The PDK used here is ASAP7 with modified .lib files: the timing, capacitance and power values were changed, while the .lef, .gds and wire RC files are unchanged. All results below are for the modified .lib, and differ from what the original PDK gives.

===== config.mk =====
export PLATFORM = asap7
export DESIGN_NAME = seven_segment_capture_flat
export DESIGN_NICKNAME = d
export VERILOG_FILES = /design/src/rtl/seven_segment_capture_if.sv /design/src/rtl/seven_segment_capture.sv /design/src/flat_wrapper.sv
export SDC_FILE = /design/constraint.sdc
export NUM_CORES = 1
export LEC_CHECK = 0
export BUFFER_PORTS_ARGS = -buffer_cell BUFx4_ASAP7_75t_R
export CORE_AREA = 1 1 9.5 9.7
export CORNER = WC
export CTS_BUF_LIST = BUFx16f_ASAP7_75t_R
export DETAILED_ROUTE_END_ITERATION = 10
export DIE_AREA = 0 0 10.5 10.7
export GPL_TIMING_DRIVEN = 0
export PLACE_DENSITY = 0.63
export SETUP_SLACK_MARGIN = 2.0
export SLEW_MARGIN = 20
export SYNTH_ARGS = -nofsm -noshare
export SYNTH_HDL_FRONTEND = slang
export SYNTH_SLANG_ARGS = --single-unit
export WC_NLDM_LIB_FILES = /design/modified/asap7sc7p5t_AO_RVT_SS_nldm_211120.lib /design/modified/asap7sc7p5t_INVBUF_RVT_SS_nldm_220122.lib /design/modified/asap7sc7p5t_OA_RVT_SS_nldm_211120.lib /design/modified/asap7sc7p5t_SIMPLE_RVT_SS_nldm_211120.lib /design/modified/asap7sc7p5t_SEQ_RVT_SS_nldm_220123.lib

===== constraint.sdc =====
# times in ps, capacitances in fF
create_clock -name clk -period 835 [get_ports clk]
set_input_delay 41.75 -clock clk [delete_from_list [all_inputs] [get_ports clk]]
set_output_delay 41.75 -clock clk [all_outputs]
set_load 10 [all_outputs]

===== src/rtl/seven_segment_capture_if.sv =====
`default_nettype none
// ============================================================================
// Module   : seven_segment_capture_if
// Brief    : Multiplexed two-digit seven-segment bus plus the monitor's results.
// Revision : 1.0 - initial release
// ============================================================================
interface seven_segment_capture_if;
    logic [6:0] segments;
    logic       digit;
    logic [3:0] ten_count;
    logic [3:0] unit_count;
    logic       valid;
    logic       update;
    logic       pattern_err;
    logic       seq_err;

    modport master (
        output segments, digit,
        input  ten_count, unit_count, valid, update, pattern_err, seq_err
    );

    modport slave (
        input  segments, digit,
        output ten_count, unit_count, valid, update, pattern_err, seq_err
    );
endinterface
`default_nettype wire


===== src/rtl/seven_segment_capture.sv =====
`default_nettype none
// ============================================================================
// Module   : seven_segment_capture
// Brief    : Decodes a multiplexed seven-segment display back to a BCD pair and
//            publishes it once it has been stable for STABLE_FRAMES frames.
// Revision : 1.0 - initial release
// ============================================================================
module seven_segment_capture #(
    parameter int STABLE_FRAMES = 2
) (
    input  logic                     clk,
    input  logic                     reset,
    seven_segment_capture_if.slave   bus
);
    localparam logic [3:0] c_STABLE = 4'(STABLE_FRAMES);

    typedef enum logic [1:0] {
        ST_SYNC     = 2'd0,
        ST_GOT_UNIT = 2'd1,
        ST_GOT_TEN  = 2'd2
    } state_t;

    state_t     r_state;
    logic [6:0] r_seg;
    logic       r_dig;
    logic [3:0] r_unit_lat;
    logic [7:0] r_cand;
    logic [3:0] r_match;
    logic [3:0] r_ten;
    logic [3:0] r_unit;
    logic       r_valid;
    logic       r_update;
    logic       r_perr;
    logic       r_serr;

    logic [3:0] w_val;
    logic       w_legal;
    logic       w_seq_bad;
    logic [7:0] w_frame;
    logic       w_publish;

    always_comb begin
        w_legal = 1'b1;
        w_val   = 4'hF;
        case (r_seg)
            7'b0111111: w_val = 4'd0;
            7'b0000110: w_val = 4'd1;
            7'b1011011: w_val = 4'd2;
            7'b1001111: w_val = 4'd3;
            7'b1100110: w_val = 4'd4;
            7'b1101101: w_val = 4'd5;
            7'b1111100: w_val = 4'd6;
            7'b0000111: w_val = 4'd7;
            7'b1111111: w_val = 4'd8;
            7'b1100111: w_val = 4'd9;
            7'b0000000: w_val = 4'hF;
            default:    w_legal = 1'b0;
        endcase
    end

    assign w_seq_bad = ((r_state == ST_GOT_UNIT) && !r_dig) ||
                       ((r_state == ST_GOT_TEN)  &&  r_dig);
    assign w_frame   = {w_val, r_unit_lat};
    // Publish only a fully qualified candidate that differs from what is shown.
    assign w_publish = (r_match == c_STABLE) && (!r_valid || (r_cand != {r_ten, r_unit}));

    always_ff @(posedge clk) begin
        if (reset) begin
            r_state    <= ST_SYNC;
            r_seg      <= 7'd0;
            r_dig      <= 1'b0;
            r_unit_lat <= 4'd0;
            r_cand     <= 8'd0;
            r_match    <= 4'd0;
            r_ten      <= 4'd0;
            r_unit     <= 4'd0;
            r_valid    <= 1'b0;
            r_update   <= 1'b0;
            r_perr     <= 1'b0;
            r_serr     <= 1'b0;
        end else begin
            r_seg    <= bus.segments;
            r_dig    <= bus.digit;
            r_update <= 1'b0;
            r_perr   <= 1'b0;
            r_serr   <= 1'b0;

            if (w_publish) begin
                r_ten    <= r_cand[7:4];
                r_unit   <= r_cand[3:0];
                r_valid  <= 1'b1;
                r_update <= 1'b1;
            end

            if (!w_legal) begin
                r_perr  <= 1'b1;
                r_serr  <= w_seq_bad;
                r_match <= 4'd0;
                r_state <= ST_SYNC;
            end else begin
                case (r_state)
                    ST_SYNC: begin
                        if (!r_dig) begin
                            r_unit_lat <= w_val;
                            r_state    <= ST_GOT_UNIT;
                        end
                    end
                    ST_GOT_UNIT: begin
                        if (r_dig) begin
                            if (w_frame == r_cand) begin
                                r_match <= (r_match >= c_STABLE) ? c_STABLE : r_match + 4'd1;
                            end else begin
                                r_cand  <= w_frame;
                                r_match <= 4'd1;
                            end
                            r_state <= ST_GOT_TEN;
                        end else begin
                            // A repeated units sample replaces the pending unit.
                            r_serr     <= 1'b1;
                            r_unit_lat <= w_val;
                        end
                    end
                    ST_GOT_TEN: begin
                        if (!r_dig) begin
                            r_unit_lat <= w_val;
                            r_state    <= ST_GOT_UNIT;
                        end else begin
                            r_serr  <= 1'b1;
                            r_state <= ST_SYNC;
                        end
                    end
                    default: r_state <= ST_SYNC;
                endcase
            end
        end
    end

    assign bus.ten_count   = r_ten;
    assign bus.unit_count  = r_unit;
    assign bus.valid       = r_valid;
    assign bus.update      = r_update;
    assign bus.pattern_err = r_perr;
    assign bus.seq_err     = r_serr;
endmodule
`default_nettype wire

===== src/flat_wrapper.sv =====
// flat-port wrapper written by rule: the top's interface ports become plain ports
module seven_segment_capture_flat 
#(
    parameter int STABLE_FRAMES = 2
)
  (clk, reset, bus_segments, bus_digit, bus_ten_count, bus_unit_count, bus_valid, bus_update, bus_pattern_err, bus_seq_err);
  seven_segment_capture_if bus_i ();
  input  logic clk;
  input  logic reset;
  input wire logic [$bits(bus_i.segments)-1:0] bus_segments;
  input wire logic [$bits(bus_i.digit)-1:0] bus_digit;
  output wire logic [$bits(bus_i.ten_count)-1:0] bus_ten_count;
  output wire logic [$bits(bus_i.unit_count)-1:0] bus_unit_count;
  output wire logic [$bits(bus_i.valid)-1:0] bus_valid;
  output wire logic [$bits(bus_i.update)-1:0] bus_update;
  output wire logic [$bits(bus_i.pattern_err)-1:0] bus_pattern_err;
  output wire logic [$bits(bus_i.seq_err)-1:0] bus_seq_err;
  assign bus_i.segments = bus_segments;
  assign bus_i.digit = bus_digit;
  assign bus_ten_count = bus_i.ten_count;
  assign bus_unit_count = bus_i.unit_count;
  assign bus_valid = bus_i.valid;
  assign bus_update = bus_i.update;
  assign bus_pattern_err = bus_i.pattern_err;
  assign bus_seq_err = bus_i.seq_err;
  seven_segment_capture #(.STABLE_FRAMES(STABLE_FRAMES)) u_core (.clk(clk), .reset(reset), .bus(bus_i));
endmodule

===== asap7_excerpts/config.mk =====
# Some lines of asap7/config.mk
# The design's config.mk overrides what is set with ?=.
export DONT_USE_CELLS          = *x1p*_ASAP7* *xp*_ASAP7*
export DONT_USE_CELLS          += SDF* ICG*
export IO_PLACER_H             ?= M4
export IO_PLACER_V             ?= M5
export PLACE_DENSITY ?= 0.60
export MIN_ROUTING_LAYER       ?= M2
export MIN_CLK_ROUTING_LAYER   ?= M4
export MAX_ROUTING_LAYER       ?= M7

===== asap7_excerpts/tech.lef =====
# Some lines of asap7/lef/asap7_tech_1x_201209.lef
LAYER M2
  TYPE ROUTING ;
  DIRECTION HORIZONTAL ;
  WIDTH 0.018 ;
  PITCH 0.045 0.036 ;
END M2
LAYER M3
  TYPE ROUTING ;
  DIRECTION VERTICAL ;
  PITCH 0.036 ;
  WIDTH 0.018 ;
END M3
LAYER M4
  TYPE ROUTING ;
  DIRECTION HORIZONTAL ;
  PITCH 0.048 ;
  WIDTH 0.024 ;
END M4
LAYER M5
  TYPE ROUTING ;
  DIRECTION VERTICAL ;
  PITCH 0.048 ;
  WIDTH 0.024 ;
END M5
LAYER M6
  TYPE ROUTING ;
  DIRECTION HORIZONTAL ;
  PITCH 0.064 ;
  WIDTH 0.032 ;
END M6
LAYER M7
  TYPE ROUTING ;
  DIRECTION VERTICAL ;
  PITCH 0.064 ;
  WIDTH 0.032 ;
  TYPE ROUTING ;
  DIRECTION VERTICAL ;
END M7
# Some lines of asap7/lef/asap7sc7p5t_28_R_1x_220121a.lef
SITE asap7sc7p5t
  CLASS CORE ;
  SIZE 0.054 BY 0.270 ;
END asap7sc7p5t

===== asap7_excerpts/setRC.tcl =====
# Some lines of asap7/setRC.tcl
# Resistance in kohm and capacitance in fF, per um of wire. Final timing uses extracted values instead.
set_layer_rc -layer M2 -resistance 4.62311E-02 -capacitance 1.84542E-01
set_layer_rc -layer M3 -resistance 3.63251E-02 -capacitance 1.53955E-01
set_layer_rc -layer M4 -resistance 2.03083E-02 -capacitance 1.89434E-01
set_layer_rc -layer M5 -resistance 1.93005E-02 -capacitance 1.71593E-01
set_layer_rc -layer M6 -resistance 1.18619E-02 -capacitance 1.76146E-01
set_layer_rc -layer M7 -resistance 1.25311E-02 -capacitance 1.47030E-01
set_wire_rc -signal -resistance 3.23151E-02 -capacitance 1.73323E-01
set_wire_rc -clock -resistance 5.13971E-02 -capacitance 1.44549E-01

===== asap7_excerpts/modified/cells.lib =====
/* modified .lib (not the original values) */
/* Excerpt of the modified library that the flow read. It holds, for a selection of cell families,
   the type with the most instances after synthesis of the first run. Some cells of the worst setup
   path after synthesis of the first run are included. Some of that path's arcs have their delay
   table, with only the index points near the path's slews and loads. Where several tables fit an
   arc's edges, the slowest sets its delay; tables that set no delay on this path are left out.
   Further tables are examples, with their first few index points only. Units and nominal
   conditions, the same in each file, are given once. Everything else is left out. */
/* /design/modified/asap7sc7p5t_AO_RVT_SS_nldm_211120.lib (modified) */
library (asap7sc7p5t_AO_RVT_SS_nldm_211120) {
  delay_model : table_lookup;
  capacitive_load_unit (1,ff);
  leakage_power_unit : "1pW";
  time_unit : "1ps";
  voltage_unit : "1V";
  nom_voltage : 0.63;
  lu_table_template (delay_template_7x7_x1) {
    variable_1 : input_net_transition;
    variable_2 : total_output_net_capacitance;
  }
  cell (AO211x2_ASAP7_75t_R) {
    area : 0.23328;
    pin (Y) {
      direction : output;
      function : "(A1 * A2) + (B) + (C)";
      timing () {
        related_pin : "A1";
        timing_sense : positive_unate;
        timing_type : combinational;
        cell_rise (delay_template_7x7_x1) {
          index_1 ("20, 40");
          index_2 ("1.44, 2.88");
          values ( \
            "53.2024, 60.7977", \
            "61.6691, 69.1331" \
          );
        }
      }
    }
    pin (A1) {
      direction : input;
      capacitance : 0.784496;
    }
    pin (A2) {
      direction : input;
      capacitance : 0.7384;
    }
    pin (B) {
      direction : input;
      capacitance : 0.714242;
    }
    pin (C) {
      direction : input;
      capacitance : 0.751188;
    }
  }
  cell (AO21x1_ASAP7_75t_R) {
    area : 0.08748;
    leakage_power () {
      value : 2122.11;
    }
    pin (Y) {
      direction : output;
      function : "(A1 * A2) + (B)";
    }
    pin (A1) {
      direction : input;
      capacitance : 0.478491;
    }
    pin (A2) {
      direction : input;
      capacitance : 0.491274;
    }
    pin (B) {
      direction : input;
      capacitance : 0.492101;
    }
  }
}
/* /design/modified/asap7sc7p5t_INVBUF_RVT_SS_nldm_220122.lib (modified) */
library (asap7sc7p5t_INVBUF_RVT_SS_nldm_211120) {
  lu_table_template (delay_template_7x7_x1) {
    variable_1 : input_net_transition;
    variable_2 : total_output_net_capacitance;
  }
  power_lut_template (power_template_7x7_x1) {
    variable_1 : input_transition_time;
    variable_2 : total_output_net_capacitance;
  }
  cell (BUFx2_ASAP7_75t_R) {
    area : 0.0729;
    leakage_power () {
      value : 4620.46;
    }
    pin (Y) {
      direction : output;
      function : "A";
    }
    pin (A) {
      direction : input;
      capacitance : 0.59767;
    }
  }
  cell (BUFx6f_ASAP7_75t_R) {
    area : 0.1458;
    pin (Y) {
      direction : output;
      function : "A";
      timing () {
        related_pin : "A";
        timing_sense : positive_unate;
        timing_type : combinational;
        cell_fall (delay_template_7x7_x1) {
          index_1 ("40, 80, 160");
          index_2 ("5.76, 11.52");
          values ( \
            "46.1335, 52.7604", \
            "58.3915, 65.4138", \
            "74.6164, 82.1268" \
          );
        }
      }
    }
    pin (A) {
      direction : input;
      capacitance : 1.3207;
    }
  }
  cell (INVx1_ASAP7_75t_R) {
    area : 0.04374;
    leakage_power () {
      value : 1386.03;
    }
    pin (Y) {
      direction : output;
      function : "!A";
      timing () {
        related_pin : "A";
        timing_sense : negative_unate;
        timing_type : combinational;
        cell_rise (delay_template_7x7_x1) {
          index_1 ("5, 10");
          index_2 ("0.72, 1.44, 2.88");
          values ( \
            "15.7983, 23.251, 37.9671", \
            "18.6117, 26.1159, 40.8488" \
          );
        }
      }
      internal_power () {
        related_pin : "A";
        rise_power (power_template_7x7_x1) {
          index_1 ("5, 10");
          index_2 ("0.72, 1.44, 2.88");
          values ( \
            "0.084373, 0.0856755, 0.0866014", \
            "0.0819611, 0.0838176, 0.0849091" \
          );
        }
      }
    }
    pin (A) {
      direction : input;
      capacitance : 0.572978;
    }
  }
}
/* /design/modified/asap7sc7p5t_OA_RVT_SS_nldm_211120.lib (modified) */
library (asap7sc7p5t_OA_RVT_SS_nldm_211120) {
  lu_table_template (delay_template_7x7_x1) {
    variable_1 : input_net_transition;
    variable_2 : total_output_net_capacitance;
  }
  power_lut_template (power_template_7x7_x1) {
    variable_1 : input_transition_time;
    variable_2 : total_output_net_capacitance;
  }
  cell (OA211x2_ASAP7_75t_R) {
    area : 0.11664;
    leakage_power () {
      value : 4781.25;
    }
    pin (Y) {
      direction : output;
      function : "(A1 * B * C) + (A2 * B * C)";
      timing () {
        related_pin : "B";
        timing_sense : positive_unate;
        timing_type : combinational;
        when : "(A1 * !A2 * C)";
        cell_rise (delay_template_7x7_x1) {
          index_1 ("5, 10, 20");
          index_2 ("1.44, 2.88");
          values ( \
            "41.5808, 48.5307", \
            "43.0771, 50.0561", \
            "45.9046, 52.8765" \
          );
        }
      }
      internal_power () {
        related_pin : "C";
        when : "(!A1 * A2 * B)";
        rise_power (power_template_7x7_x1) {
          index_1 ("5, 10");
          index_2 ("1.44, 2.88");
          values ( \
            "0.116805, 0.119866", \
            "0.116256, 0.119326" \
          );
        }
      }
    }
    pin (A1) {
      direction : input;
      capacitance : 0.407266;
    }
    pin (A2) {
      direction : input;
      capacitance : 0.433263;
    }
    pin (B) {
      direction : input;
      capacitance : 0.328448;
    }
    pin (C) {
      direction : input;
      capacitance : 0.33764;
    }
  }
}
/* /design/modified/asap7sc7p5t_SIMPLE_RVT_SS_nldm_211120.lib (modified) */
library (asap7sc7p5t_SIMPLE_RVT_SS_nldm_211120) {
  lu_table_template (delay_template_7x7_x1) {
    variable_1 : input_net_transition;
    variable_2 : total_output_net_capacitance;
  }
  cell (AND2x2_ASAP7_75t_R) {
    area : 0.08748;
    leakage_power () {
      value : 2710.15;
    }
    pin (Y) {
      direction : output;
      function : "(A * B)";
    }
    pin (A) {
      direction : input;
      capacitance : 0.487771;
    }
    pin (B) {
      direction : input;
      capacitance : 0.534523;
    }
  }
  cell (AND4x2_ASAP7_75t_R) {
    area : 0.11664;
    pin (Y) {
      direction : output;
      function : "(A * B * C * D)";
      timing () {
        related_pin : "D";
        timing_sense : positive_unate;
        timing_type : combinational;
        cell_rise (delay_template_7x7_x1) {
          index_1 ("80, 160, 320");
          index_2 ("2.88, 5.76, 11.52");
          values ( \
            "109.658, 127.983, 159.291", \
            "124.171, 143.072, 175.054", \
            "146.822, 166.448, 199.228" \
          );
        }
      }
    }
    pin (A) {
      direction : input;
      capacitance : 0.601591;
    }
    pin (B) {
      direction : input;
      capacitance : 0.556058;
    }
    pin (C) {
      direction : input;
      capacitance : 0.552102;
    }
    pin (D) {
      direction : input;
      capacitance : 0.571366;
    }
  }
  cell (NAND2x1_ASAP7_75t_R) {
    area : 0.08748;
    leakage_power () {
      value : 1917.41;
    }
    pin (Y) {
      direction : output;
      function : "(!A) + (!B)";
    }
    pin (A) {
      direction : input;
      capacitance : 1.10988;
    }
    pin (B) {
      direction : input;
      capacitance : 1.10933;
    }
  }
  cell (NAND3x2_ASAP7_75t_R) {
    area : 0.2916;
    pin (Y) {
      direction : output;
      function : "(!A) + (!B) + (!C)";
      timing () {
        related_pin : "C";
        timing_sense : negative_unate;
        timing_type : combinational;
        cell_rise (delay_template_7x7_x1) {
          index_1 ("20, 40");
          index_2 ("2.88, 5.76, 11.52");
          values ( \
            "54.597, 71.3724, 104.678", \
            "67.5673, 84.4835, 117.749" \
          );
        }
      }
    }
    pin (A) {
      direction : input;
      capacitance : 2.96069;
    }
    pin (B) {
      direction : input;
      capacitance : 2.89112;
    }
    pin (C) {
      direction : input;
      capacitance : 2.64752;
    }
  }
  cell (NOR2x1_ASAP7_75t_R) {
    area : 0.08748;
    leakage_power () {
      value : 2055.85;
    }
    pin (Y) {
      direction : output;
      function : "(!A * !B)";
      timing () {
        related_pin : "A";
        timing_sense : negative_unate;
        timing_type : combinational;
        cell_rise (delay_template_7x7_x1) {
          index_1 ("5, 10");
          index_2 ("0.72, 1.44, 2.88");
          values ( \
            "19.1042, 25.4749, 38.0771", \
            "21.3402, 27.7581, 40.4121" \
          );
        }
      }
    }
    pin (A) {
      direction : input;
      capacitance : 0.977813;
    }
    pin (B) {
      direction : input;
      capacitance : 0.99388;
    }
  }
  cell (OR3x1_ASAP7_75t_R) {
    area : 0.08748;
    leakage_power () {
      value : 1850.68;
    }
    pin (Y) {
      direction : output;
      function : "(A) + (B) + (C)";
    }
    pin (A) {
      direction : input;
      capacitance : 0.604097;
    }
    pin (B) {
      direction : input;
      capacitance : 0.561993;
    }
    pin (C) {
      direction : input;
      capacitance : 0.562566;
    }
  }
  cell (OR5x1_ASAP7_75t_R) {
    area : 0.11664;
    pin (Y) {
      direction : output;
      function : "(A) + (B) + (C) + (D) + (E)";
      timing () {
        related_pin : "E";
        timing_sense : positive_unate;
        timing_type : combinational;
        cell_fall (delay_template_7x7_x1) {
          index_1 ("10, 20, 40");
          index_2 ("2.88, 5.76");
          values ( \
            "102.708, 123.281", \
            "104.847, 125.448", \
            "108.391, 128.967" \
          );
        }
      }
    }
    pin (A) {
      direction : input;
      capacitance : 0.531364;
    }
    pin (B) {
      direction : input;
      capacitance : 0.478213;
    }
    pin (C) {
      direction : input;
      capacitance : 0.476513;
    }
    pin (D) {
      direction : input;
      capacitance : 0.477921;
    }
    pin (E) {
      direction : input;
      capacitance : 0.518837;
    }
  }
  cell (XNOR2x1_ASAP7_75t_R) {
    area : 0.17496;
    pin (Y) {
      direction : output;
      function : "(A * B) + (!A * !B)";
      timing () {
        related_pin : "B";
        timing_sense : positive_unate;
        timing_type : combinational;
        when : "A";
        cell_rise (delay_template_7x7_x1) {
          index_1 ("20, 40, 80");
          index_2 ("1.44, 2.88");
          values ( \
            "54.8646, 63.6378", \
            "62.3683, 71.1865", \
            "74.6913, 83.7738" \
          );
        }
      }
    }
    pin (A) {
      direction : input;
      capacitance : 1.64386;
    }
    pin (B) {
      direction : input;
      capacitance : 1.65427;
    }
  }
  cell (XOR2x2_ASAP7_75t_R) {
    area : 0.16038;
    leakage_power () {
      value : 4114.41;
    }
    pin (Y) {
      direction : output;
      function : "(A * !B) + (!A * B)";
    }
    pin (A) {
      direction : input;
      capacitance : 0.999761;
    }
    pin (B) {
      direction : input;
      capacitance : 1.06336;
    }
  }
}
/* /design/modified/asap7sc7p5t_SEQ_RVT_SS_nldm_220123.lib (modified) */
library (asap7sc7p5t_SEQ_RVT_SS_nldm_220123) {
  lu_table_template (delay_template_7x7) {
    variable_1 : input_net_transition;
    variable_2 : total_output_net_capacitance;
  }
  power_lut_template (passive_power_template_7x1) {
    variable_1 : input_transition_time;
  }
  cell (DFFHQNx1_ASAP7_75t_R) {
    area : 0.2916;
    leakage_power () {
      value : 4816.81;
    }
    pin (QN) {
      direction : output;
      function : "IQN";
      timing () {
        related_pin : "CLK";
        timing_sense : non_unate;
        timing_type : rising_edge;
        cell_fall (delay_template_7x7) {
          index_1 ("5, 10");
          index_2 ("0.72, 1.44, 2.88");
          values ( \
            "93.0735, 104.29, 121.945", \
            "95.5209, 106.731, 124.404" \
          );
        }
      }
    }
    pin (CLK) {
      direction : input;
      capacitance : 0.379642;
      internal_power () {
        when : "(!D * !QN)";
        fall_power (passive_power_template_7x1) {
          index_1 ("5, 10");
          values ( \
            "0.370068, 0.368343" \
          );
        }
      }
    }
    pin (D) {
      direction : input;
      capacitance : 0.446017;
    }
    ff (IQN,IQNN) {
      clocked_on : "CLK";
      next_state : "!D";
    }
  }
}

The following results are with the modified .lib, not the original.
# [Cells and area after synthesis of the first run, for the excerpt's cell types]
[synth_cells_by_type] lib_cell="INVx1" n=39 area_um2=1.706
[synth_cells_by_type] lib_cell="DFFHQNx1" n=36 area_um2=10.498
[synth_cells_by_type] lib_cell="AO21x1" n=18 area_um2=1.575
[synth_cells_by_type] lib_cell="AND2x2" n=16 area_um2=1.400
[synth_cells_by_type] lib_cell="BUFx2" n=16 area_um2=1.166
[synth_cells_by_type] lib_cell="OA211x2" n=15 area_um2=1.750
[synth_cells_by_type] lib_cell="OR3x1" n=15 area_um2=1.312
[synth_cells_by_type] lib_cell="BUFx6f" n=8 area_um2=1.166
[synth_cells_by_type] lib_cell="NOR2x1" n=8 area_um2=0.700
[synth_cells_by_type] lib_cell="XOR2x2" n=6 area_um2=0.962
[synth_cells_by_type] lib_cell="AO211x2" n=5 area_um2=1.166
[synth_cells_by_type] lib_cell="OR5x1" n=4 area_um2=0.467
[synth_cells_by_type] lib_cell="NAND2x1" n=4 area_um2=0.350
[synth_cells_by_type] lib_cell="AND4x2" n=3 area_um2=0.350
[synth_cells_by_type] lib_cell="NAND3x2" n=1 area_um2=0.292
[synth_cells_by_type] lib_cell="XNOR2x1" n=1 area_um2=0.175
[synth_cells_by_type] lib_cell="other types (18)" n=48 area_um2=6.065
[synth_cells_by_type] lib_cell="total" n=243 area_um2=31.099

# [Slew, load and delay along the worst setup path after synthesis of the first run]
# OpenSTA, ideal clock, no wires.
[synth_launch] path_kind="register -> register" launch_clk_at_ps=0.0
[synth_arcs] lib_cell="DFFHQNx1" arc="CLK to QN" edge_in_out="rise to fall" in_slew_ps=0.0 load_cap_fF=1.32 arc_delay_ps=100.0
[synth_arcs] lib_cell="BUFx6f" arc="A to Y" edge_in_out="fall to fall" in_slew_ps=52.0 load_cap_fF=6.31 arc_delay_ps=50.4
[synth_arcs] lib_cell="OR2x2" arc="A to Y" edge_in_out="fall to fall" in_slew_ps=22.6 load_cap_fF=1.08 arc_delay_ps=44.2
[synth_arcs] lib_cell="OR5x1" arc="E to Y" edge_in_out="fall to fall" in_slew_ps=18.1 load_cap_fF=3.20 arc_delay_ps=106.7
[synth_arcs] lib_cell="AND4x2" arc="A to Y" edge_in_out="fall to fall" in_slew_ps=59.5 load_cap_fF=3.40 arc_delay_ps=72.1
[synth_arcs] lib_cell="NAND3x2" arc="C to Y" edge_in_out="fall to rise" in_slew_ps=36.6 load_cap_fF=4.48 arc_delay_ps=74.8
[synth_arcs] lib_cell="AND4x2" arc="D to Y" edge_in_out="rise to rise" in_slew_ps=95.6 load_cap_fF=2.89 arc_delay_ps=112.5
[synth_arcs] lib_cell="XNOR2x1" arc="B to Y" edge_in_out="rise to rise" in_slew_ps=57.7 load_cap_fF=2.10 arc_delay_ps=71.9
[synth_arcs] lib_cell="BUFx6f" arc="A to Y" edge_in_out="rise to rise" in_slew_ps=93.6 load_cap_fF=7.24 arc_delay_ps=58.9
[synth_arcs] lib_cell="AO211x2" arc="A1 to Y" edge_in_out="rise to rise" in_slew_ps=30.7 load_cap_fF=0.33 arc_delay_ps=51.9
[synth_arcs] lib_cell="OA211x2" arc="B to Y" edge_in_out="rise to rise" in_slew_ps=16.7 load_cap_fF=1.32 arc_delay_ps=44.4
[synth_arcs] lib_cell="BUFx6f" arc="A to Y" edge_in_out="rise to rise" in_slew_ps=24.0 load_cap_fF=0.45 arc_delay_ps=28.6
[synth_capture] t_arrival_ps=816.5 required_ps=798.2 slack_ps=-18.2

The following results are with the modified .lib, not the original.
==> results of run 1 <==
-- registers in the layout, summed over array words and instances, names as in the netlist --
name	cells
u_core.bus.seq_err	1
u_core.r_cand	8
u_core.r_unit_lat	4
u_core.r_state	2
u_core.bus.unit_count	4
u_core.r_match	2
u_core.bus.ten_count	4
u_core.bus.update	1
u_core.bus.pattern_err	1
u_core.bus.valid	1
u_core.r_seg	7
u_core.r_dig	1
-- kinds of logic (layout without fill, tap and decap cells) --
logic type             after synthesis  after routing  synth area share (%)
AO/OA/AOI/OAI                       55             55                  22.9
XOR/XNOR                            12             12                  6.24
buffers and inverters               66            114                  14.0
flip-flops                          36             36                  33.8
AND/OR/NAND/NOR                     74             74                  23.1
-- cell usage after synthesis, drive strengths merged --
cell    count  area, µm²
AOI211      6       1.05
AND5        1      0.117
OR3        15       1.31
BUF        27       2.65
OR2         6      0.554
XNOR2       6      0.977
AO31        2      0.467
OR5         4      0.467
NAND2       4      0.350
OAI21       1      0.117
OA211      15       1.75
XOR2        6      0.962
OA21        4      0.408
OA31        1      0.219
NOR2        8      0.700
DFFHQN     36       10.5
AO221       1      0.146
AO211       5       1.17
AND3        8      0.700
AND2       16       1.40
OR4         3      0.306
AO21       18       1.57
AOI21       2      0.233
NAND3       3      0.612
INV        39       1.71
AND4        6      0.656
-- repair_timing --
item,CTS,global route
gates resized for setup,2,6
cloned,1,1
setup buffers,6,11
endpoints found under the setup margin,10,9
pin swaps,5,7
-- layout make-up --
class	count	share of cell area (%)
Sequential cell	36	27.3
Clock inverter	3	0.417
Timing Repair Buffer	40	9.29
Clock buffer	5	4.17
Inverter	39	4.47
Tap cell	62	4.70
Buffer	27	7.05
Multi-Input combinational cell	141	42.6
-- worst max-delay path: stages (launching register included) --
cell and delay (ps):
DFFHQNx1 108, BUFx6f 49, OR3x1 60, OR5x1 91, AND4x2 67, NAND3x2 46, AND4x2 106, XNOR2x1 77
BUFx6f 59, AO211x2 50, OA211x2 45, BUFx6f 29
-- worst min path at each step --
stage,start,endpoint,slack [ps],cells past startpoint
after global routing,bus_segments[3],u_core.r_seg[3],33,2
after global placement,bus_segments[4],u_core.r_seg[4],108,2
after floorplan,bus_digit,u_core.r_dig,60,1
final,bus_segments[5],u_core.r_seg[5],33,2
after detailed placement,bus_segments[5],u_core.r_seg[5],108,2
after CTS,bus_segments[5],u_core.r_seg[5],33,2
-- power breakdown --
part           leakage, nW  internal (W)  switching, W
Clock                 90.1     0.0000310     0.0000161
Sequential             145     0.0000341   0.000000836
Combinational          889    0.00000474    0.00000478
-- per-layer routing --
layer / share of wire (%) / global-route usage (%) / up-vias / routed length, µm
M7: 0 / 0 / - / 0
M6: 0 / 0 / 0 / 0
M5: 3.4 / 2.03 / 0 / 18
M3: 49 / 11.7 / 83 / 260
M1: - / - / 897 / -
M4: 6.0 / 2.20 / 16 / 32
M2: 41 / 12.7 / 1121 / 219
-- metrics by stage --
| stage | setup slack [ps] | TNS, ps |
|---|---|---|
| after detailed placement | -58.5 | -381 |
| after global placement | -61.3 | -420 |
| final | 19.8 | 0 |
| after floorplan | -10.6 | -41.9 |
| after CTS | 4.62 | 0 |
| after global routing | 0.301 | 0 |
==> results, run 1 <==
- The shortest period the worst path allows is 815 ps.
- The category of the most critical setup path is reg -> reg.
- The launching point of the worst reg2reg path is u_core.r_seg[5].
- The maximum fanout count along the critical path is 5.
- Compared with the post-synthesis result, the final layout area differs by 23.7%.
- The number of inserted diodes is 0.
- The leakage power summed over all cells is roughly 1100 nW.
- The x dimension of the die is between 10 and 15 µm.
- The length of the first detailed-routing pass in iterations is 2.
- The floorplan die height is between 10 and 15 µm.
- Based on the critical path, the design can be clocked at up to 1230 MHz.
- Leaving out fill and tap cells, the most frequent cell in the layout is INVx1.
- The CTS sink count is 36.
- The core region is about 71 µm².
- The synthesized netlist occupies a cell area of 31.1 µm².
- The top cell types in the final layout, fill and taps aside, are INVx1, DFFHQNx1, BUFx2, BUFx4, AO21x1.
- The endpoint of the most critical register-to-register path is u_core.r_cand[2].
- The clock root buffer is BUFx16f.
- Across all hold checks on the routed design, the worst slack comes to about 33 ps.
- The sequential fraction of the synthesis area is between 30 and 40%.
- The worst min-delay path class is in -> reg.
- The critical path capture point is u_core.r_cand[2].
- Dividing total power by cell area gives a power density of roughly 2400 mW/mm².
- The synthesized flop and latch total is 36.
- After layout, the design draws a total of about 0.000093 W.
- The clock latency on the worst-skew pair is just under 70 ps.
- Max-cap violations in this run came to 0.
- The largest buffer count on any clock path is 2.
- The initial utilization of the core area, before any placement, comes to between 40% and 50%.
- The total track usage is 5.91%.
- The initial DRC count is 24.
- Counting every net in the synthesized netlist gives 253.
- The average cell area after synthesis is ~0.13 µm².
- The H-tree generated during clock tree synthesis spans 2 levels.
- The detail route stage leaves a number of antenna-violating nets equal to 0.
- Once placement completed, the tool counted placed cells totaling between 300 and 400.
- The placed instances occupy a cell area of 35.1 µm².
- The via count of the first global-routing pass was just under 2000.
- Across all register-to-register paths, the minimum setup slack is ~20 ps.
- The number of vias per cell after detailed routing is roughly 6.0.
- The detailed placer's ending HPWL is 375 µm.
- The required time of the critical path is 879 ps.
- Counting every instance in the synthesized netlist gives 243.
- The critical path starts at u_core.r_seg[5].
- After detailed routing, the average wire length per cell comes to ~1.5 µm.
- The layout has between 300 and 400 filler cells.
- The flow ran to the end, and the final reports show no timing, DRC or antenna violations.
- In this run the tightest slew margin relative to its limit is 51.1%.
- At the pin with the least slew margin, the transition time is 156 ps.
- The number of top-level pins is 22.
- TritonCTS built the clock tree.
- The number of warning messages in the yosys log is 1.
- The post-route clock period utilization is between 90% and 100%.
- The depth of the most critical reg-to-reg path is 11.
- The worst-case IR drop observed on VDD is around 1000 µV.
- In the final design database the tool counted 300 nets.
- For this block, the routed nets add up to approximately 530 µm of wire.
- The number of pins with negative max-slew slack in the final report was 0.
- The pin count of the biggest net entering global routing is 12.
- The count of hold-fix buffers inserted at cts is 0.
- STA classifies the critical path endpoint as a flop.
- The clock skew is 3.80 ps.
- The clock transition at the registers of the reported paths is between 15 and 20 ps.
- The remaining global-route overflow is 0.
- The number of port buffers is 21.
- The final route contains ~2100 vias.
- Setup repair after global routing left no endpoint under its margin.
- The count of endpoints failing hold in the final timing report is 0.
- The multi-input combinational cells in the finished layout cover a total of 16.4 µm².
- The die covers ~110 µm².
- Setup violations remaining at the end of the flow were counted as 0.
- For this run, design rule violations remaining after detail routing come to 0.
- The sequential cell area is between 10 and 15 µm².
- The post-layout instance area is about 38 µm².
- The first global-routing pass estimated ~850 µm of wire.
- The final core area utilization is 54.5%.
- The number of distinct library cell variants in the gate-level netlist after synthesis is 34.
- The type of origin of the critical path is a flop.
- At the end of routability-driven placement, the weighted congestion stood at 0.526.
- Once layout is complete, the cells apart from fillers number approximately 350.
- At the worst endpoint, the arrival time is between 800 and 900 ps.
- In the final layout, the share of cells above drive strength 1 is between 40% and 50%.
- The number of buffers inserted during clock tree synthesis is 5.
- The number of placement rows is 31.
No activity file was read; power rests on OpenSTA's default activity.
==> run 2, diff against run 1 <==
- ABC_AREA: default -> 1
- CORE_AREA: 1 1 9.5 9.7 -> 1 1 9.1 9.3
- DIE_AREA: 0 0 10.5 10.7 -> 0 0 10.1 10.3
The following results are with the modified .lib, not the original.
==> run 2 against run 1 <==
Effect of this change: critical path depth is 2 higher; global-route usage hardly changed; register-to-register slack better by 25 ps; clock skew is 0.20 ps higher; die area is 7.4% lower; largest cell class unchanged; highest routed layer unchanged.
==> results, run 2 <==
- The run finished with clean final reports.
- At the end of routability-driven placement, the weighted congestion stood at 0.519.
- Final hold analysis gives a worst-case slack of 36.2 ps.
- The library cell occupying the most area in the post-synthesis netlist is DFFHQNx1.
- The number of placement rows is 30.
- The most common flop cell mapped by yosys is DFFHQNx1.
- Across the run, the number of max-cap violations was 0.
- The post-layout instance area is 33.8 µm².
- The routed length on M2 is approximately 200 µm.
- For this run, design rule violations remaining after detail routing come to 0.
- For this run the aggregate overflow at the end of global routing stands at 0.
- The number of top-level pins is 22.
- Averaged over all synthesized cells, the footprint is 0.128 µm².
- The clock skew is roughly 4.0 ps.
- The setup path with the least slack is of type reg -> reg.
- The first global-routing pass estimated 793 µm of wire.
- In this run, the clock network consumes between 50% and 60% of the power.
- For this run, the top clock speed supported by timing is 1270 MHz.
- The worst slack at placement is 45.8 ps.
- The floorplan die height is roughly 10 µm.
- Once the clock tree was built, the resizer swapped 0 gates to a different size.
- The number of fill cells is approximately 360.
- Entering global routing, the biggest net connects 11 pins.
- The detailed router finished its first iteration with 35 violations.
- The final routed wirelength across all metal layers is approximately 450 µm.
- The clock latency on the worst-skew pair is 68 ps.
- Of all nets on the critical path, the largest fanout is 10.
- Using the TritonRoute via totals, the vias-per-cell ratio works out to 5.97.
- In the synthesized netlist, the cells that appear most often are DFFHQNx1, INVx1, AOI21x1.
- The worst IR drop on VDD is a little over 1000 µV.
- The largest registers in the layout are u_core.r_cand: 8 flops, u_core.r_seg: 7 flops.
- The detailed placer's ending HPWL is roughly 350 µm.
- For this run, the number of Yosys warnings is 1.
- The register ranked first by flip-flop count is u_core.r_cand.
- The routed layout has ~1800 vias.
- The cell internal power dissipation is roughly 0.00007 W.
- The overall die area is about 100 µm².
- Setup repair after global routing left no endpoint under its margin.
- In this run, synthesis produced a sequential element count of 36.
- The tree built by TritonCTS fans out to 36 sinks.
- The top cell types in the final layout, fill and taps aside, are INVx1, DFFHQNx1, BUFx4, AOI21x1, AND2x2.
- The number of pins with negative max-slew slack in the final report is 0.
- The worst setup path is captured at a flop.
- Net switching is between 20% and 30% of the power.
- The remaining number of nets flagged by the antenna check after routing is 0.
- Once the floorplan was initialized, standard cells occupied 43.2% of the core.
- The completed layout was analyzed and its total power is approximately 0.000091 W.
- In this run the horizontal extent of the chip is just over 10 µm.
- The length of the first detailed-routing pass in iterations is 3.
- The layout net count is between 200 and 300.
- The leakage power summed over all cells is 901 nW.
- Counting every instance in the synthesized netlist gives 220.
- In this run the clock root is driven by a BUFx16f.
- The post-route clock period utilization is a little over nine tenths.
- In the global route stage, overall resource usage came out at just under 6%.
- Of the total power, combinational logic draws 10.0%.
- In this run, post-CTS hold repair placed 0 buffers.
- The number of port buffers is 21.
- The power dissipated by switching net loads is around 0.000021 W.
- TritonCTS built the clock tree.
- The number of distinct library cell variants in the gate-level netlist after synthesis is 31.
- Sequential cells account for 38.9% of the total power.
- DFFHQNx1 is the most common cell in the netlist.
- The area share of the largest cell type after synthesis is between 30 and 40%.
- The number of buffers inserted during clock tree synthesis is 5.
- The fraction of layout instances using a drive strength above 1 is between 30% and 40%.
- Wire segments on M3 add up to 211 µm in the final route.
- The worst max-slew margin expressed relative to the limit is between 50% and 60%.
- In this run the post-CTS setup repair buffer count came out at 0.
- The clock tree synthesis step divided the H-tree into 2 levels.
- The via count of the first global-routing pass is around 1800.
- The repair_antennas step left the layout with diodes totalling 0.
- The number of nets in the synthesized netlist is 230.
- At the pin with the least slew margin, the transition time is around 140 ps.
- The area growth from synthesis to layout is 20.0%.
- Wire segments on M4 add up to roughly 21 µm in the final route.
- In this run the worst hold path is classified as in -> reg.
- STA classifies the critical path startpoint as a flop.
- Setup slack closes at 44.9 ps.
- The mapped netlist covers approximately 28 µm².
- At the worst endpoint, the arrival time is slightly above 800 ps.
- The floorplan step defined a core boundary enclosing between 60 and 70 µm².
- The power density over the cells is about 2700 mW/mm².
- After synthesis, flip-flops and latches occupy 37.2% of the total area.
- The final setup violation count is 0.
- The most common cell after layout, fill and taps aside is INVx1.
- The setup TNS is 0 ps.
- STA puts the critical path data required time at 867 ps.
- The clock transition at the registers of the reported paths is 16 ps.
- After detailed placement, the total cell area comes to roughly 32 µm².
- The shortest period the worst path allows is slightly below 800 ps.
- Sorting the synthesized cells by area gives the leading types as DFFHQNx1, AOI21x1, INVx1.
- Dividing the detail-routed wire length by the instance count gives ~1.4 µm.
- The count of endpoints failing hold in the final timing report was 0.
- The largest buffer count on any clock path is 2.
- The fraction of registers with async set/reset is 0%.
- The flip-flop count of the largest register after layout is 8.
-- run 2: worst paths after layout --
| path | from | to | slack, ps | cells after the start |
|---|---|---|---|---|
| setup / recovery | u_core.r_seg[3] | u_core.r_cand[6] | 45 | 13 |
| hold / removal | bus_segments[6] | u_core.r_seg[6] | 36 | 2 |
| setup reg to reg | u_core.r_seg[3] | u_core.r_cand[6] | 45 | 13 |
| hold reg to reg | u_core.r_cand[7] | u_core.r_cand[7] | 137 | 1 |
-- run 2: metal layers --
| layer | global-route usage (%) | part of all wire (%) | vias up |
|---|---|---|---|
| M7 | 0 | 0 | - |
| M6 | 0 | 0 | 0 |
| M5 | 2.30 | 3.8 | 0 |
| M4 | 2.19 | 4.7 | 19 |
| M3 | 10.7 | 47 | 49 |
| M2 | 14.0 | 44 | 1002 |
| M1 | - | - | 775 |
-- run 2: critical path, cell delays in order, from the launching register on --
cell	delay (ps)
DFFHQNx1	152
INVx4	44
NOR2x2	48
NAND2x2	75
OAI22x1	38
AOI211x1	52
BUFx6f	58
AOI21x1	28
NOR2x1	32
OAI22x1	36
OAI21x1	71
BUFx6f	68
OAI21x1	22
AOI21x1	25
-- run 2: cells by family after synthesis --
family	after synthesis	synth area share, %
buf+inv	53	10.8
flops	36	37.2
compound gates	68	28.8
xor+xnor	7	3.98
simple gates	56	19.2
-- run 2: power groups by stage --
| stage | logic (W) | registers (W) | clock network (W) |
|---|---|---|---|
| floorplan | 0.00000722 | 0.0000362 | 0 |
| global placement | 0.00000913 | 0.0000362 | 0 |
| detailed placement | 0.00000914 | 0.0000363 | 0 |
| CTS | 0.00000917 | 0.0000354 | 0.0000472 |
| global route | 0.00000960 | 0.0000355 | 0.0000486 |
| finish | 0.00000913 | 0.0000354 | 0.0000465 |
-- run 2: metrics by stage --
stage,cells,utilization (%)
after floorplan,220,-
after global placement,301,49.2
after detailed placement,301,49.2
after CTS,309,51.9
after global routing,309,51.9
final,309,51.9
-- run 2: final cells by class --
| cell class | count | area (µm²) | share of cell area [%] |
|---|---|---|---|
| inverter | 38 | 1.75 | 5.17 |
| clock buffer | 5 | 1.60 | 4.74 |
| timing repair buffer | 21 | 2.14 | 6.34 |
| tap | 60 | 1.75 | 5.17 |
| buffer | 15 | 1.28 | 3.79 |
| clock inverter | 3 | 0.131 | 0.388 |
| multi-input combinational | 131 | 14.7 | 43.3 |
| sequential | 36 | 10.5 | 31.0 |
==> run 3, diff against run 2 <==
- CORE_AREA: 1 1 9.1 9.3 -> 1 1 10.1 10.3
- CTS_CLUSTER_DIAMETER: default -> 40
- DIE_AREA: 0 0 10.1 10.3 -> 0 0 11.1 11.3
- PLACE_DENSITY: 0.63 -> 0.52
The following results are with the modified .lib, not the original.
==> run 3 against run 2 <==
Effect of this change: global-route usage shrank 0.96 points; register-to-register slack barely moved; via count is 2.0% lower; total power up 1.4%; design area rose by 0.82%; first-iteration DRC count decreased by 17%; worst hold slack worse by 0.90 ps; sequential power hardly changed; die area up 21%; combinational power about the same; utilization decreased by 11 points; highest routed layer unchanged.
==> results, run 3 (synthesized netlist as in run 2, its figures left out) <==
- The number of fill cells is approximately 430.
- The worst path arrival time is just over 800 ps.
- The worst min-delay path class is in -> reg.
- The number of placement rows is 34.
- The power density over the cells is around 2700 mW/mm².
- For this block, the via count after detailed routing is between 1500 and 2000.
- Clock tree synthesis selected as its root buffer the cell BUFx16f.
- In the final layout, the multi-input gates occupy 14.7 µm².
- The core area is approximately 83 µm².
- The register with the most flip-flops in the layout has 8 of them.
- The shortest period the worst path allows is 791 ps.
- The number of inserted diodes is 0.
- In this design, the stage delay of the slowest critical-path cell is roughly 150 ps.
- The post-route clock period utilization is ~95%.
- Buffers inserted during clock tree synthesis total 5.
- The leakage power summed over all cells is about 900 nW.
- The kind of end point of the critical path is a flop.
- The overall die area is around 130 µm².
- The starting density of the core is 33.8%.
- The total placed instance area is ~32 µm².
- The launching point of the worst reg2reg path is u_core.r_seg[3].
- Summed over all nets, the half-perimeter wirelength after detailed placement is 365 µm.
- The type of origin of the critical path is a flop.
- In this run the remaining antenna-violating nets after routing total 0.
- The number of pins with negative max-slew slack in the final report came to 0.
- The setup check on the worst reg-to-reg path leaves a slack of ~44 ps.
- The slowest stage of the critical path belongs to the cell DFFHQNx1.
- The remaining global-route overflow is 0.
- The length of the first detailed-routing pass in iterations is 2.
- The H-tree was split into 2 levels.
- Setup repair after global routing left no endpoint under its margin.
- The worst register-to-register path ends at u_core.r_cand[6].
- The register ranked first by flip-flop count is u_core.r_cand.
- Across the VDD grid, the largest voltage drop is approximately 900 µV.
- The number of top-level pins is 22.
- The setup TNS is 0 ps.
- For the worst setup path, the data required time is between 800 and 900 ps.
- Along the worst path, the maximum fanout reaches 10.
- The largest buffer count on any clock path is 2.
- The end point of the most critical hold path is u_core.r_match[0].
- The count of endpoints failing hold in the final timing report is 0.
- The final setup violation count is 0.
- Counting instances, the worst hold path has a depth of 3.
- Walking the worst path, the cells encountered are INVx4 -> NOR2x2 -> NAND2x2 -> OAI22x1 -> AOI211x1 -> BUFx6f -> AOI21x1 -> NOR2x1 -> OAI22x1 -> OAI21x1 -> BUFx6f -> OAI21x1 -> AOI21x1.
- The initial DRC count is 29.
- Across the run, the number of max-cap violations was 0.
- TritonCTS built the clock tree.
- The fraction of layout instances using a drive strength above 1 is just under 40%.
- The sequential cell area is about 10 µm².
- The floorplan die height is 11.3 µm.
- The average wire length per cell after detail routing is about 1.5 µm.
- From synthesis to final layout, the design area changed by 21.0%.
- The slew of the pin with the lowest slew margin is roughly 140 ps.
- Clock-pin slew was measured on the worst setup and hold paths at about 17 ps.
- The clock arrives with 3.58 ps of skew.
- Entering global routing, the biggest net connects 12 pins.
- The net count of the finished layout is about 260.
- In this run the tool buffered the top-level ports with 21 buffer cells.
- The die is between 10 and 15 µm wide.
- Hold is met by about 35 ps.
- The final weighted congestion in routability-driven placement is between 0.5 and 0.6.
- The launch instance of the worst min-delay path is reset.
- The number of post-CTS setup repair buffers is 0.
- The number of gates resized after CTS was 0.
- After routing the design area is between 30 and 40 µm².
- The worst setup path is of the reg -> reg kind.
- Cells fill 40.9% of the core in the end.
- The first-pass GRT wire length is just under 800 µm.
- The fmax is between 1000 and 1500 MHz.
- For the worst-skew pair, the clock arrives at the later sink with an insertion delay of 67 ps.
- Using the TritonRoute via totals, the vias-per-cell ratio works out to around 5.7.
- The number of design rule violations left after detail routing is 0.
- The run finished with clean final reports.
- In the final layout, the registers with the most flip-flops are u_core.r_cand: 8 flops, u_core.r_seg: 7 flops.
- For this run, the total global-route usage over all layers was measured as about 5.0%.
- The depth of the most critical reg-to-reg path is 13.
- The CTS sink count is 36.
- In the layout the commonest cells are INVx1, DFFHQNx1, BUFx4, AOI21x1, AND2x2.
- The count of hold-fix buffers inserted at cts is 0.
- After detailed routing, the total wire length is between 400 and 500 µm.
- The via count of the first global-routing pass is 1741.
- The worst max-slew margin expressed relative to the limit is 56.6%.
==> run 3: cell count changes in the layout (fill, tap and decap cells not counted) <==
cell   delta
INVx1     -2
INVx2     +1
INVx3     +1
==> run 3: routing by layer <==
metal / vias to the layer above / global-route usage [%] / routed length, µm
M4: 19 / 1.81 / 19
M6: 0 / 0 / 0
M2: 980 / 11.6 / 213
M3: 35 / 9.24 / 221
M1: 775 / - / -
M7: - / 0 / 0
M5: 0 / 1.74 / 14
==> run 3: per-stage QoR <==
stage	worst slack, ps	total power [W]	cells
2_1_floorplan	98.0	0.0000434	220
3_3_place_gp	42.4	0.0000454	309
3_5_place_dp	43.1	0.0000454	309
4_1_cts	40.2	0.0000931	317
5_1_grt	3.02	0.0000948	317
6_report	43.8	0.0000923	317
==> run 3: layout make-up <==
| class | instances | area share, % |
|---|---|---|
| sequential | 36 | 30.8 |
| buffer | 15 | 3.76 |
| multi-input combinational | 131 | 43.0 |
| inverter | 38 | 5.13 |
| timing repair buffer | 21 | 6.29 |
| tap | 68 | 5.82 |
| clock inverter | 3 | 0.513 |
| clock buffer | 5 | 4.70 |
==> run 3: power breakdown <==
| part | internal, W | total (W) | switching (W) |
|---|---|---|---|
| logic | 0.00000384 | 0.00000911 | 0.00000460 |
| registers | 0.0000342 | 0.0000354 | 0.00000105 |
| clock network | 0.0000312 | 0.0000479 | 0.0000166 |
==> run 3: worst max-delay path by stage <==
stage | start | end | slack (ps) | cells after the start
5_1_grt | u_core.r_seg[3] | u_core.r_cand[6] | 3 | 13
3_5_place_dp | u_core.r_seg[3] | u_core.r_cand[5] | 43 | 13
2_1_floorplan | u_core.r_seg[3] | u_core.r_cand[5] | 98 | 13
3_3_place_gp | u_core.r_seg[3] | u_core.r_cand[5] | 42 | 13
6_report | u_core.r_seg[3] | u_core.r_cand[6] | 44 | 13
4_1_cts | u_core.r_seg[3] | u_core.r_cand[5] | 40 | 13
==> run 3: worst max-delay path, delay by kind of cell (launching register included) <==
kind | cells | cell delay [ps]
flip-flops | 1 | 152
AO/OA/AOI/OAI | 7 | 274
AND/OR/NAND/NOR | 3 | 155
buffers and inverters | 3 | 170
